The PDK used here is IHP SG13G2 with a modified .lib file: the timing, capacitance and power values were changed, while the .lef, .gds and wire RC files are unchanged. All results below are for the modified .lib, and differ from what the original PDK gives.

## src/rtl/gtech_piso_tx.sv

```systemverilog
// Parallel-in/serial-out transmitter with a one-word holding register, valid/ready
// handshakes on both the parallel load side and the serial beat side.
module gtech_piso_tx #(
  parameter int WIDTH     = 4,
  parameter bit LSB_FIRST = 1'b1
) (
  input  logic             CP,
  input  logic             CD,
  input  logic [WIDTH-1:0] D,
  input  logic             LOAD_V,
  output logic             LOAD_RDY,
  output logic             SO,
  output logic             SO_V,
  input  logic             SO_RDY,
  output logic             SO_LAST,
  output logic             BUSY
);

  localparam int CNT_W = $clog2(WIDTH);
  localparam logic [CNT_W-1:0] CNT_LAST = CNT_W'(WIDTH - 1);
  localparam logic [CNT_W-1:0] CNT_ZERO = {CNT_W{1'b0}};
  localparam logic [CNT_W-1:0] CNT_ONE  = CNT_W'(1);

  typedef enum logic {
    IDLE  = 1'b0,
    SHIFT = 1'b1
  } state_e;

  state_e           state_q, state_d;
  logic [WIDTH-1:0] shreg_q, shreg_d;
  logic [WIDTH-1:0] hold_q,  hold_d;
  logic             hd_full_q, hd_full_d;
  logic [CNT_W-1:0] cnt_q,   cnt_d;

  logic sh_full_s;
  logic load_xfer_s;
  logic beat_s;
  logic last_beat_s;

  // Move the shift register one place toward the output end, zero-filling the vacated bit.
  function automatic logic [WIDTH-1:0] shift_one(input logic [WIDTH-1:0] word);
    if (LSB_FIRST) begin
      return {1'b0, word[WIDTH-1:1]};
    end else begin
      return {word[WIDTH-2:0], 1'b0};
    end
  endfunction

  assign sh_full_s   = (state_q == SHIFT);
  assign load_xfer_s = LOAD_V & LOAD_RDY;
  assign beat_s      = sh_full_s & SO_RDY;
  assign last_beat_s = beat_s & (cnt_q == CNT_LAST);

  // Next-state logic: direct load when idle, hold register fill while shifting,
  // and seamless hand-over of the next word on the final beat.
  always_comb begin
    state_d   = state_q;
    shreg_d   = shreg_q;
    hold_d    = hold_q;
    hd_full_d = hd_full_q;
    cnt_d     = cnt_q;
    case (state_q)
      IDLE: begin
        if (load_xfer_s) begin
          shreg_d = D;
          cnt_d   = CNT_ZERO;
          state_d = SHIFT;
        end else begin
          state_d = IDLE;
        end
      end
      SHIFT: begin
        if (last_beat_s) begin
          cnt_d = CNT_ZERO;
          if (hd_full_q) begin
            shreg_d   = hold_q;
            hd_full_d = 1'b0;
          end else if (load_xfer_s) begin
            shreg_d = D;
          end else begin
            shreg_d = shift_one(shreg_q);
            state_d = IDLE;
          end
        end else if (beat_s) begin
          shreg_d = shift_one(shreg_q);
          cnt_d   = cnt_q + CNT_ONE;
        end else begin
          shreg_d = shreg_q;
        end
        // A load that is not consumed by the final beat parks in the holding register.
        if (load_xfer_s && !last_beat_s) begin
          hold_d    = D;
          hd_full_d = 1'b1;
        end else begin
          hold_d = hold_q;
        end
      end
      default: begin
        state_d = IDLE;
      end
    endcase
  end

  // State registers with synchronous reset.
  always_ff @(posedge CP) begin
    if (CD) begin
      state_q   <= IDLE;
      shreg_q   <= {WIDTH{1'b0}};
      hold_q    <= {WIDTH{1'b0}};
      hd_full_q <= 1'b0;
      cnt_q     <= CNT_ZERO;
    end else begin
      state_q   <= state_d;
      shreg_q   <= shreg_d;
      hold_q    <= hold_d;
      hd_full_q <= hd_full_d;
      cnt_q     <= cnt_d;
    end
  end

  assign SO       = LSB_FIRST ? shreg_q[0] : shreg_q[WIDTH-1];
  assign SO_V     = sh_full_s;
  assign SO_LAST  = sh_full_s & (cnt_q == CNT_LAST);
  assign LOAD_RDY = ~hd_full_q & ~CD;
  assign BUSY     = sh_full_s | hd_full_q;

endmodule
```

## config.mk

```make
export PLATFORM = ihp-sg13g2
export DESIGN_NAME = gtech_piso_tx
export DESIGN_NICKNAME = d
export VERILOG_FILES = /design/src/rtl/gtech_piso_tx.sv
export SDC_FILE = /design/constraint.sdc
export NUM_CORES = 1
export LEC_CHECK = 0
export BUFFER_PORTS_ARGS = -buffer_cell sg13g2_buf_2
export CORE_MARGIN = 25
export CORE_UTILIZATION = 25
export DETAILED_ROUTE_END_ITERATION = 10
export GPL_ROUTABILITY_DRIVEN = 0
export LIB_FILES = /design/modified/sg13g2_stdcell_typ_1p20V_25C.lib
export SKIP_CTS_REPAIR_TIMING = 1
export SLEW_MARGIN = 20
export SYNTH_ARGS = -nofsm -noshare
export SYNTH_HDL_FRONTEND = slang
export SYNTH_SLANG_ARGS = --single-unit
```

## constraint.sdc

```tcl
create_clock -name CP -period 1.58 [get_ports CP]
set_clock_uncertainty 0.15 [all_clocks]
set_input_delay 0.079 -clock CP [delete_from_list [all_inputs] [get_ports CP]]
set_output_delay 0.079 -clock CP [all_outputs]
set_load 0.01 [all_outputs]
```

## ihp-sg13g2_excerpts/config.mk

```make
# Excerpt of ihp-sg13g2/config.mk
# A value set with ?= is a default, which the design's own settings replace.
export DONT_USE_CELLS += \
sg13g2_lgcp_1 \
sg13g2_sighold \
sg13g2_slgcp_1 \
sg13g2_dfrbp_2
export IO_PLACER_V ?= Metal2
export IO_PLACER_H ?= Metal3
export MIN_ROUTING_LAYER    ?= Metal2
export MAX_ROUTING_LAYER    ?= Metal5
```

## ihp-sg13g2_excerpts/tech.lef

```lef
# Excerpt of ihp-sg13g2/lef/sg13g2_tech.lef
LAYER Metal2
  TYPE ROUTING ;
  DIRECTION VERTICAL ;
  PITCH 0.48 ;
  WIDTH 0.20 ;
END Metal2
LAYER Metal3
  TYPE ROUTING ;
  DIRECTION HORIZONTAL ;
  PITCH 0.42 ;
  WIDTH 0.20 ;
END Metal3
LAYER Metal4
  TYPE ROUTING ;
  DIRECTION VERTICAL ;
  PITCH 0.48 ;
  WIDTH 0.20 ;
END Metal4
LAYER Metal5
  TYPE ROUTING ;
  DIRECTION HORIZONTAL ;
  PITCH 0.42 ;
  WIDTH 0.20 ;
END Metal5
# Excerpt of ihp-sg13g2/lef/sg13g2_stdcell.lef
SITE CoreSite
  CLASS CORE ;
  SIZE 0.48 BY 3.78 ;
END CoreSite
```

## ihp-sg13g2_excerpts/setRC.tcl

```tcl
# Excerpt of ihp-sg13g2/setRC.tcl
# kohm/um and pF/um, for estimates until the routed wires are extracted.
set_layer_rc -layer Metal2 -resistance 2.53519E-03 -capacitance 1.69121E-04
set_layer_rc -layer Metal3 -resistance 1.54329E-03 -capacitance 1.82832E-04
set_layer_rc -layer Metal4 -resistance 6.31424E-04 -capacitance 1.66454E-04
set_layer_rc -layer Metal5 -resistance 6.84051E-04 -capacitance 8.57431E-05
set_wire_rc -signal -resistance 2.07259E-03 -capacitance 1.73072E-04
set_wire_rc -clock -resistance 2.48603E-03 -capacitance 1.44812E-04
```

## ihp-sg13g2_excerpts/modified/cells.lib

```liberty
/* modified .lib (not the original values) */
/* Excerpt of the modified library that the flow read. Cells: for some kinds of gate, the type with
   the most total area after synthesis. Some cells of the worst setup path after layout are
   included. Some of that path's arcs have their delay table, with only the index points near the
   path's slews and loads. Where several tables fit an arc's edges, the slowest sets its delay;
   tables that set no delay on this path are left out. Further tables are examples, with their first
   few index points only. Other cells, attributes and tables are omitted. */
/* /design/modified/sg13g2_stdcell_typ_1p20V_25C.lib (modified) */
library (sg13g2_stdcell_typ_1p20V_25C) {
  delay_model : table_lookup;
  capacitive_load_unit (1,pf);
  leakage_power_unit : "1pW";
  time_unit : "1ns";
  voltage_unit : "1V";
  input_threshold_pct_fall : 50;
  input_threshold_pct_rise : 50;
  nom_voltage : 1.2;
  output_threshold_pct_fall : 50;
  output_threshold_pct_rise : 50;
  slew_lower_threshold_pct_fall : 20;
  slew_lower_threshold_pct_rise : 20;
  slew_upper_threshold_pct_fall : 80;
  slew_upper_threshold_pct_rise : 80;
  power_lut_template (POWER_7x7ds1) {
    variable_1 : input_transition_time;
    variable_2 : total_output_net_capacitance;
  }
  lu_table_template (TIMING_DELAY_7x7ds1) {
    variable_1 : input_net_transition;
    variable_2 : total_output_net_capacitance;
  }
  power_lut_template (passive_POWER_7x1ds1) {
    variable_1 : input_transition_time;
  }
  cell (sg13g2_a221oi_1) {
    area : 14.5152;
    cell_leakage_power : 102.606;
    pin (Y) {
      direction : "output";
      function : "!((A1*A2)+(B1*B2)+C1)";
      timing () {
        related_pin : "A1";
        timing_sense : negative_unate;
        timing_type : combinational;
        cell_rise (TIMING_DELAY_7x7ds1) {
          index_1 ("0.0186, 0.0966");
          index_2 ("0.001, 0.0234, 0.039");
          values ( \
            "0.166592, 0.479466, 0.694077", \
            "0.210814, 0.526968, 0.742112" \
          );
        }
      }
      internal_power () {
        related_pin : "C1";
        rise_power (POWER_7x7ds1) {
          index_1 ("0.0186, 0.0966, 0.174");
          index_2 ("0.001, 0.0234");
          values ( \
            "0.00390789, 0.00423555", \
            "0.00375765, 0.00398495", \
            "0.00389879, 0.00399014" \
          );
        }
      }
    }
    pin (A1) {
      direction : "input";
      capacitance : 0.00278856;
    }
    pin (A2) {
      direction : "input";
      capacitance : 0.00282232;
    }
    pin (B1) {
      direction : "input";
      capacitance : 0.00274906;
    }
    pin (B2) {
      direction : "input";
      capacitance : 0.00283935;
    }
    pin (C1) {
      direction : "input";
      capacitance : 0.00268455;
    }
  }
  cell (sg13g2_and2_1) {
    area : 9.072;
    cell_leakage_power : 59.1723;
    pin (X) {
      direction : "output";
      function : "(A*B)";
      timing () {
        related_pin : "B";
        timing_sense : positive_unate;
        timing_type : combinational;
        cell_fall (TIMING_DELAY_7x7ds1) {
          index_1 ("0.0186, 0.0966, 0.174");
          index_2 ("0.001, 0.0234, 0.039");
          values ( \
            "0.0774204, 0.148636, 0.192803", \
            "0.122681, 0.195321, 0.23967", \
            "0.152286, 0.226625, 0.271124" \
          );
        }
      }
      internal_power () {
        related_pin : "B";
        rise_power (POWER_7x7ds1) {
          index_1 ("0.0186, 0.0966, 0.174");
          index_2 ("0.001, 0.0234");
          values ( \
            "0.00572132, 0.006016", \
            "0.00554082, 0.0058046", \
            "0.00550794, 0.00572782" \
          );
        }
      }
    }
    pin (A) {
      direction : "input";
      capacitance : 0.0019832;
    }
    pin (B) {
      direction : "input";
      capacitance : 0.00197817;
    }
  }
  cell (sg13g2_buf_2) {
    area : 9.072;
    pin (X) {
      direction : "output";
      function : "A";
      timing () {
        related_pin : "A";
        timing_sense : positive_unate;
        timing_type : combinational;
        cell_rise (TIMING_DELAY_7x7ds1) {
          index_1 ("0.0966, 0.174, 0.3294");
          index_2 ("0.001, 0.0468");
          values ( \
            "0.146808, 0.258615", \
            "0.184841, 0.298974", \
            "0.239883, 0.360656" \
          );
        }
      }
    }
    pin (A) {
      direction : "input";
      capacitance : 0.0024883;
    }
  }
  cell (sg13g2_buf_8) {
    area : 23.5872;
    cell_leakage_power : 609.567;
    pin (X) {
      direction : "output";
      function : "A";
    }
    pin (A) {
      direction : "input";
      capacitance : 0.00813749;
    }
  }
  cell (sg13g2_dfrbpq_1) {
    area : 48.9888;
    cell_leakage_power : 357.361;
    pin (Q) {
      direction : "output";
      function : "IQ";
    }
    pin (CLK) {
      direction : "input";
      capacitance : 0.00235423;
      internal_power () {
        rise_power (passive_POWER_7x1ds1) {
          index_1 ("0.0186, 0.0966");
          values ( \
            "0.00994212, 0.00959445" \
          );
        }
      }
    }
    pin (D) {
      direction : "input";
      capacitance : 0.00120668;
    }
    pin (RESET_B) {
      direction : "input";
      capacitance : 0.00432366;
    }
    ff (IQ,IQN) {
      clear : "RESET_B'";
      clocked_on : "CLK";
      next_state : "D";
    }
  }
  cell (sg13g2_dfrbpq_2) {
    area : 50.8032;
    pin (Q) {
      direction : "output";
      function : "IQ";
      timing () {
        related_pin : "CLK";
        timing_sense : non_unate;
        timing_type : rising_edge;
        cell_rise (TIMING_DELAY_7x7ds1) {
          index_1 ("0.0186, 0.0966, 0.174");
          index_2 ("0.001, 0.0468");
          values ( \
            "0.298113, 0.425856", \
            "0.36495, 0.492677", \
            "0.410673, 0.538372" \
          );
        }
      }
    }
    pin (CLK) {
      direction : "input";
      capacitance : 0.0023622;
    }
    pin (D) {
      direction : "input";
      capacitance : 0.00120979;
    }
    pin (RESET_B) {
      direction : "input";
      capacitance : 0.00436111;
    }
    ff (IQ,IQN) {
      clear : "RESET_B'";
      clocked_on : "CLK";
      next_state : "D";
    }
  }
  cell (sg13g2_inv_1) {
    area : 5.4432;
    cell_leakage_power : 28.3514;
    pin (Y) {
      direction : "output";
      function : "!(A)";
      timing () {
        related_pin : "A";
        timing_sense : negative_unate;
        timing_type : combinational;
        cell_rise (TIMING_DELAY_7x7ds1) {
          index_1 ("0.0186, 0.0966");
          index_2 ("0.001, 0.0234, 0.039");
          values ( \
            "0.0273511, 0.112913, 0.170422", \
            "0.0529784, 0.169414, 0.229215" \
          );
        }
      }
    }
    pin (A) {
      direction : "input";
      capacitance : 0.00220794;
    }
  }
  cell (sg13g2_mux2_1) {
    area : 18.144;
    cell_leakage_power : 214.315;
    pin (X) {
      direction : "output";
      function : "(!S*A0)+(S*A1)";
      timing () {
        related_pin : "S";
        timing_sense : negative_unate;
        timing_type : combinational;
        when : "(A0 * !A1)";
        cell_fall (TIMING_DELAY_7x7ds1) {
          index_1 ("0.0186, 0.0966");
          index_2 ("0.001, 0.0234");
          values ( \
            "0.253651, 0.374572", \
            "0.314745, 0.435535" \
          );
        }
      }
    }
    pin (A0) {
      direction : "input";
      capacitance : 0.00244688;
    }
    pin (A1) {
      direction : "input";
      capacitance : 0.00253846;
    }
    pin (S) {
      direction : "input";
      capacitance : 0.00444427;
    }
  }
  cell (sg13g2_nand4_1) {
    area : 10.8864;
    cell_leakage_power : 38.4602;
    pin (Y) {
      direction : "output";
      function : "!(A*B*C*D)";
      timing () {
        related_pin : "A";
        timing_sense : negative_unate;
        timing_type : combinational;
        cell_rise (TIMING_DELAY_7x7ds1) {
          index_1 ("0.0966, 0.174, 0.3294, 0.6408");
          index_2 ("0.001, 0.0234, 0.039");
          values ( \
            "0.0777374, 0.198317, 0.264239", \
            "0.096306, 0.249356, 0.322631", \
            "0.120542, 0.328786, 0.420407", \
            "0.147584, 0.443589, 0.567383" \
          );
        }
      }
    }
    pin (A) {
      direction : "input";
      capacitance : 0.00246909;
    }
    pin (B) {
      direction : "input";
      capacitance : 0.00258889;
    }
    pin (C) {
      direction : "input";
      capacitance : 0.002605;
    }
    pin (D) {
      direction : "input";
      capacitance : 0.00257943;
    }
  }
  cell (sg13g2_nor3_1) {
    area : 9.072;
    cell_leakage_power : 60.8538;
    pin (Y) {
      direction : "output";
      function : "!(A+B+C)";
      timing () {
        related_pin : "A";
        timing_sense : negative_unate;
        timing_type : combinational;
        cell_rise (TIMING_DELAY_7x7ds1) {
          index_1 ("0.0186, 0.0966");
          index_2 ("0.001, 0.0234");
          values ( \
            "0.0736959, 0.264578", \
            "0.0982464, 0.290865" \
          );
        }
      }
    }
    pin (A) {
      direction : "input";
      capacitance : 0.00346263;
    }
    pin (B) {
      direction : "input";
      capacitance : 0.0034756;
    }
    pin (C) {
      direction : "input";
      capacitance : 0.00333357;
    }
  }
  cell (sg13g2_o21ai_1) {
    area : 9.072;
    cell_leakage_power : 94.98;
    pin (Y) {
      direction : "output";
      function : "!((A1+A2)*B1)";
      timing () {
        related_pin : "A1";
        timing_sense : negative_unate;
        timing_type : combinational;
        cell_rise (TIMING_DELAY_7x7ds1) {
          index_1 ("0.0186, 0.0966");
          index_2 ("0.001, 0.0234");
          values ( \
            "0.0935781, 0.313078", \
            "0.133488, 0.358445" \
          );
        }
      }
    }
    pin (A1) {
      direction : "input";
      capacitance : 0.00354013;
    }
    pin (A2) {
      direction : "input";
      capacitance : 0.00350763;
    }
    pin (B1) {
      direction : "input";
      capacitance : 0.00337011;
    }
  }
  cell (sg13g2_or2_1) {
    area : 9.072;
    cell_leakage_power : 87.3202;
    pin (X) {
      direction : "output";
      function : "(A+B)";
      timing () {
        related_pin : "A";
        timing_sense : positive_unate;
        timing_type : combinational;
        cell_rise (TIMING_DELAY_7x7ds1) {
          index_1 ("0.0186, 0.0966, 0.174");
          index_2 ("0.001, 0.0234");
          values ( \
            "0.0614397, 0.133352", \
            "0.101948, 0.174431", \
            "0.128072, 0.201502" \
          );
        }
      }
    }
    pin (A) {
      direction : "input";
      capacitance : 0.00199969;
    }
    pin (B) {
      direction : "input";
      capacitance : 0.00186067;
    }
  }
  cell (sg13g2_tiehi) {
    area : 7.2576;
    cell_leakage_power : 27.8717;
    pin (L_HI) {
      direction : "output";
      function : "1";
    }
  }
}
```

# results with the modified .lib
* The excerpt's cells in the synthesized netlist *
cells by type
  cell type                      count  total area (um^2)
  dfrbpq_1                       12     587.9
  a221oi_1                       7      101.6
  and2_1                         9      81.6
  mux2_1                         4      72.6
  nand4_1                        6      65.3
  buf_8                          2      47.2
  nor3_1                         5      45.4
  o21ai_1                        4      36.3
  inv_1                          3      16.3
  or2_1                          1      9.1
  tiehi                          1      7.3
  types not in the excerpt (11)  32     306.6
  all cells                      86     1377.1

* Worst setup path after layout, arc by arc *
With extracted wires. A load is pins plus wire; the timer also models wire resistance, so a delay can differ from the table's value at that load.

start of the path
  path type = flip-flop to flip-flop
  launch clock arrival = 0.2844 ns

arcs
  cell type  pins      transitions   wire delay to the input (ns)  input transition (ns)  output load (pF)  cell delay (ns)  arrival at the output (ns)
  dfrbpq_2   CLK to Q  rise to rise  0.0000                        0.0714                 0.0202            0.3966           0.6810
  nand4_1    A to Y    rise to fall  0.0004                        0.0946                 0.0099            0.2322           0.9135
  nand4_1    A to Y    fall to rise  0.0001                        0.2161                 0.0034            0.1206           1.0342
  buf_2      A to X    rise to rise  0.0000                        0.0981                 0.0227            0.2004           1.2347
  mux2_1     S to X    rise to fall  0.0003                        0.0907                 0.0033            0.3224           1.5573
  and2_1     B to X    fall to fall  0.0000                        0.0674                 0.0024            0.1101           1.6674

at the end point
  arrival = 1.6675 ns
  data required time = 1.5305 ns
  slack = -0.1370 ns

# results with the modified .lib
==> results_dict.tcl <==
set metrics [dict create \
    status "finished, violations left" \
    violations "setup timing" \
    drtIter0Drc 90 \
    final_nets 142 \
    grt_pass1_vias 809 \
    synth-seq-cells 12 \
    worstMarginPinSlew_ns 0.2707 \
    end_kind "flop" \
    grtUsagemetal4_pct 0.08939 \
    yosysWarnings 1 \
    cp.required_ns 1.53 \
    fillCellCount 359 \
    hp-class "in2reg" \
    cts_tree "built" \
    synthDistinctLibCells 22 \
    vias_per_cell 5.925 \
    final-hold-violation-count 0 \
    clock_latency_ns 0.28 \
    min_period_ns 1.717 \
    final_antenna_net_count 0 \
    synth_area_leaders "dfrbpq_1 (43%), a221oi_1 (7.4%), a21oi_1 (5.9%), and2_1 (5.9%), mux2_1 (5.3%)" \
    clock_sinks 12 \
    maxCapViolCount 0 \
    clock.fmax_mhz 582.4 \
    drv_fanout 0 \
    seq_area_sq_um 595.1 \
    clk_pin_slew_ns 0.07 \
    critPathLaunchType "flop" \
    drive_gt1_share_pct 21.80 \
    hpwlAfterDp_um 2425 \
    syn_inst 86 \
    start_util_pct 26.11 \
    syn_area_sq_um 1377 \
    die_h_um 124.2 \
    holdPathEnd "shreg_q[3]" \
    use_metal3_pct 3.774 \
    finalSetupViolCount 9 \
    grt_use_total_pct 2.858 \
    power.total_w 0.0005999 \
    post-route-period-util_pct 108.7 \
    dpl.cell_count 126 \
    cp_slowest_cell "dfrbpq_2" \
    dr_total_vias 788 \
    arrival_ns 1.67 \
    rsz0062_at_grt "true" \
    min_from "D[3]" \
    grt_pass1_wl_um 4953 \
    min_path_cells 3 \
    layout_common_cells "buf_1 (18), buf_2 (18), tiehi (12)" \
    vdd.ir_drop.worst_mv 1.903 \
    dieWidth_um 124.2 \
    metal2_usage_pct 8.105 \
    drv_slew 0 \
    layout_setup_ws_ns -0.1370 \
    io_pins 13 \
    drt-total-wl_um 2979 \
    wl_per_cell_um 22.40 \
    ctsRootBufferMaster "buf_4" \
    leakage_nw 112.7 \
    core_sq_um 5274 \
    grt_max_degree 9 \
    n_tap_cell 0 \
    drcViolationCount 0 \
    crit_type "reg2reg" \
    firstDrtPassIters 4 \
    max_stage_delay_ns 0.40 \
    syn_area_per_cell_sq_um 16.01 \
    timing.hold.ws_ns 0.01114 \
    cts_buffers 3 \
    slew_headroom_pct 89.20 \
    top_usage_layer "Metal2" \
    grt_overflow_total 0 \
    multiInputGateArea_sq_um 707.6 \
    clk_path_buf_depth 2 \
    r2r_cells 5 \
    antenna_cells 0 \
    path_delay_family "simple AND/OR/NAND/NOR gates" \
    tns_ns -0.8713 \
    cp.depth 5 \
    die-area_sq_um 15430 \
    power.density_nw_per_um2 337.4 \
    path_max_fanout 5 \
    rows 19 \
    r2r_end "hold_q[1]" \
    ys_seq_area_share_pct 42.69 \
    synth_top_cell_area_share_pct 42.69 \
    cp_num_buf_inv 1 \
    r2r-start "SO_V" \
    cp_common_cell "nand4_1" \
    grt_antenna_before_repair 0 \
    final_cells 133 \
    r2r_setup_slack_ns -0.14 \
    port_buffers 12 \
    synth_top_area_cell "dfrbpq_1" \
    htree_levels 1 \
    areaGrowthSynthToFinish_pct 29.12 \
    crit_chain "nand4_1 -> nand4_1 -> buf_2 -> mux2_1 -> and2_1" \
]
==> cell type report <==
cell class                 instances  share of cell area (%)
clock buffer                       4                   2.857
inverter                           3                   1.020
multi-input combinational         65                   39.80
sequential                        12                   33.47
tie                               12                   4.898
timing repair buffer              37                   17.96
==> cells in the mapped netlist (all sizes together) <==
master  number
dfrbpq      12
a22oi        1
nor2b        5
mux2         4
nand4        6
nor3         5
and4         4
nand2        2
a221oi       7
nand3        2
and2         9
buf          5
nor2         3
or2          1
a21oi        9
nand2b       2
inv          3
and3         1
tiehi        1
o21ai        4
==> routing by layer <==
layer / vias up / wire [um]
Metal1: 413 / -
Metal3: 16 / 1164
Metal4: 0 / 101
Metal5: - / 0
Metal2: 359 / 1713
==> metrics by stage <==
step                util (%)  setup slack, ns  instance area [sq um]
floorplan                  -          -0.1222                   1459
global placement       31.58         -0.08821                   1666
detailed placement     31.58          -0.1231                   1666
CTS                    32.54          -0.1586                   1716
global route           33.71          -0.2771                   1778
finish                 33.71          -0.1370                   1778
==> tightest hold or removal path, delay by kind of cell <==
kind	cells	cell delay, ns
compound gates	2	0.21
buf+inv	1	0.11
==> worst max path at each step <==
stage	end	slack, ns	start
4_1_cts	hold_q[1]	-0.16	SO_V
6_report	hold_q[1]	-0.14	SO_V
3_3_place_gp	hold_q[0]	-0.09	SO_V
3_5_place_dp	hold_q[1]	-0.12	SO_V
2_1_floorplan	hold_q[0]	-0.12	cnt_q[0]
5_1_grt	hold_q[0]	-0.28	SO_V
==> cell families (layout without fill, tap and decap cells) <==
logic type	Yosys count	in the layout	synth area share [%]
AOI/OAI and AO/OA	21	21	16.73
buffers and inverters	8	44	6.193
DFF	12	12	42.69
muxes	4	4	5.270
other	1	12	0.5270
and+or+nand+nor	40	40	28.59
==> registers in the layout (all words and copies together) (netlist names) <==
| name | flops |
|---|---|
| hold_q | 4 |
| shreg_q | 4 |
| cnt_q | 2 |
| SO_V | 1 |
| hd_full_q | 1 |
==> power breakdown <==
group	switching [W]	total [W]	internal [W]
registers	0.00000689	0.000390	0.000384
clock network	0.0000647	0.000131	0.0000659
logic	0.0000452	0.0000787	0.0000335
total	0.000117	0.000600	0.000483
Power figures use the tool's default switching activity.
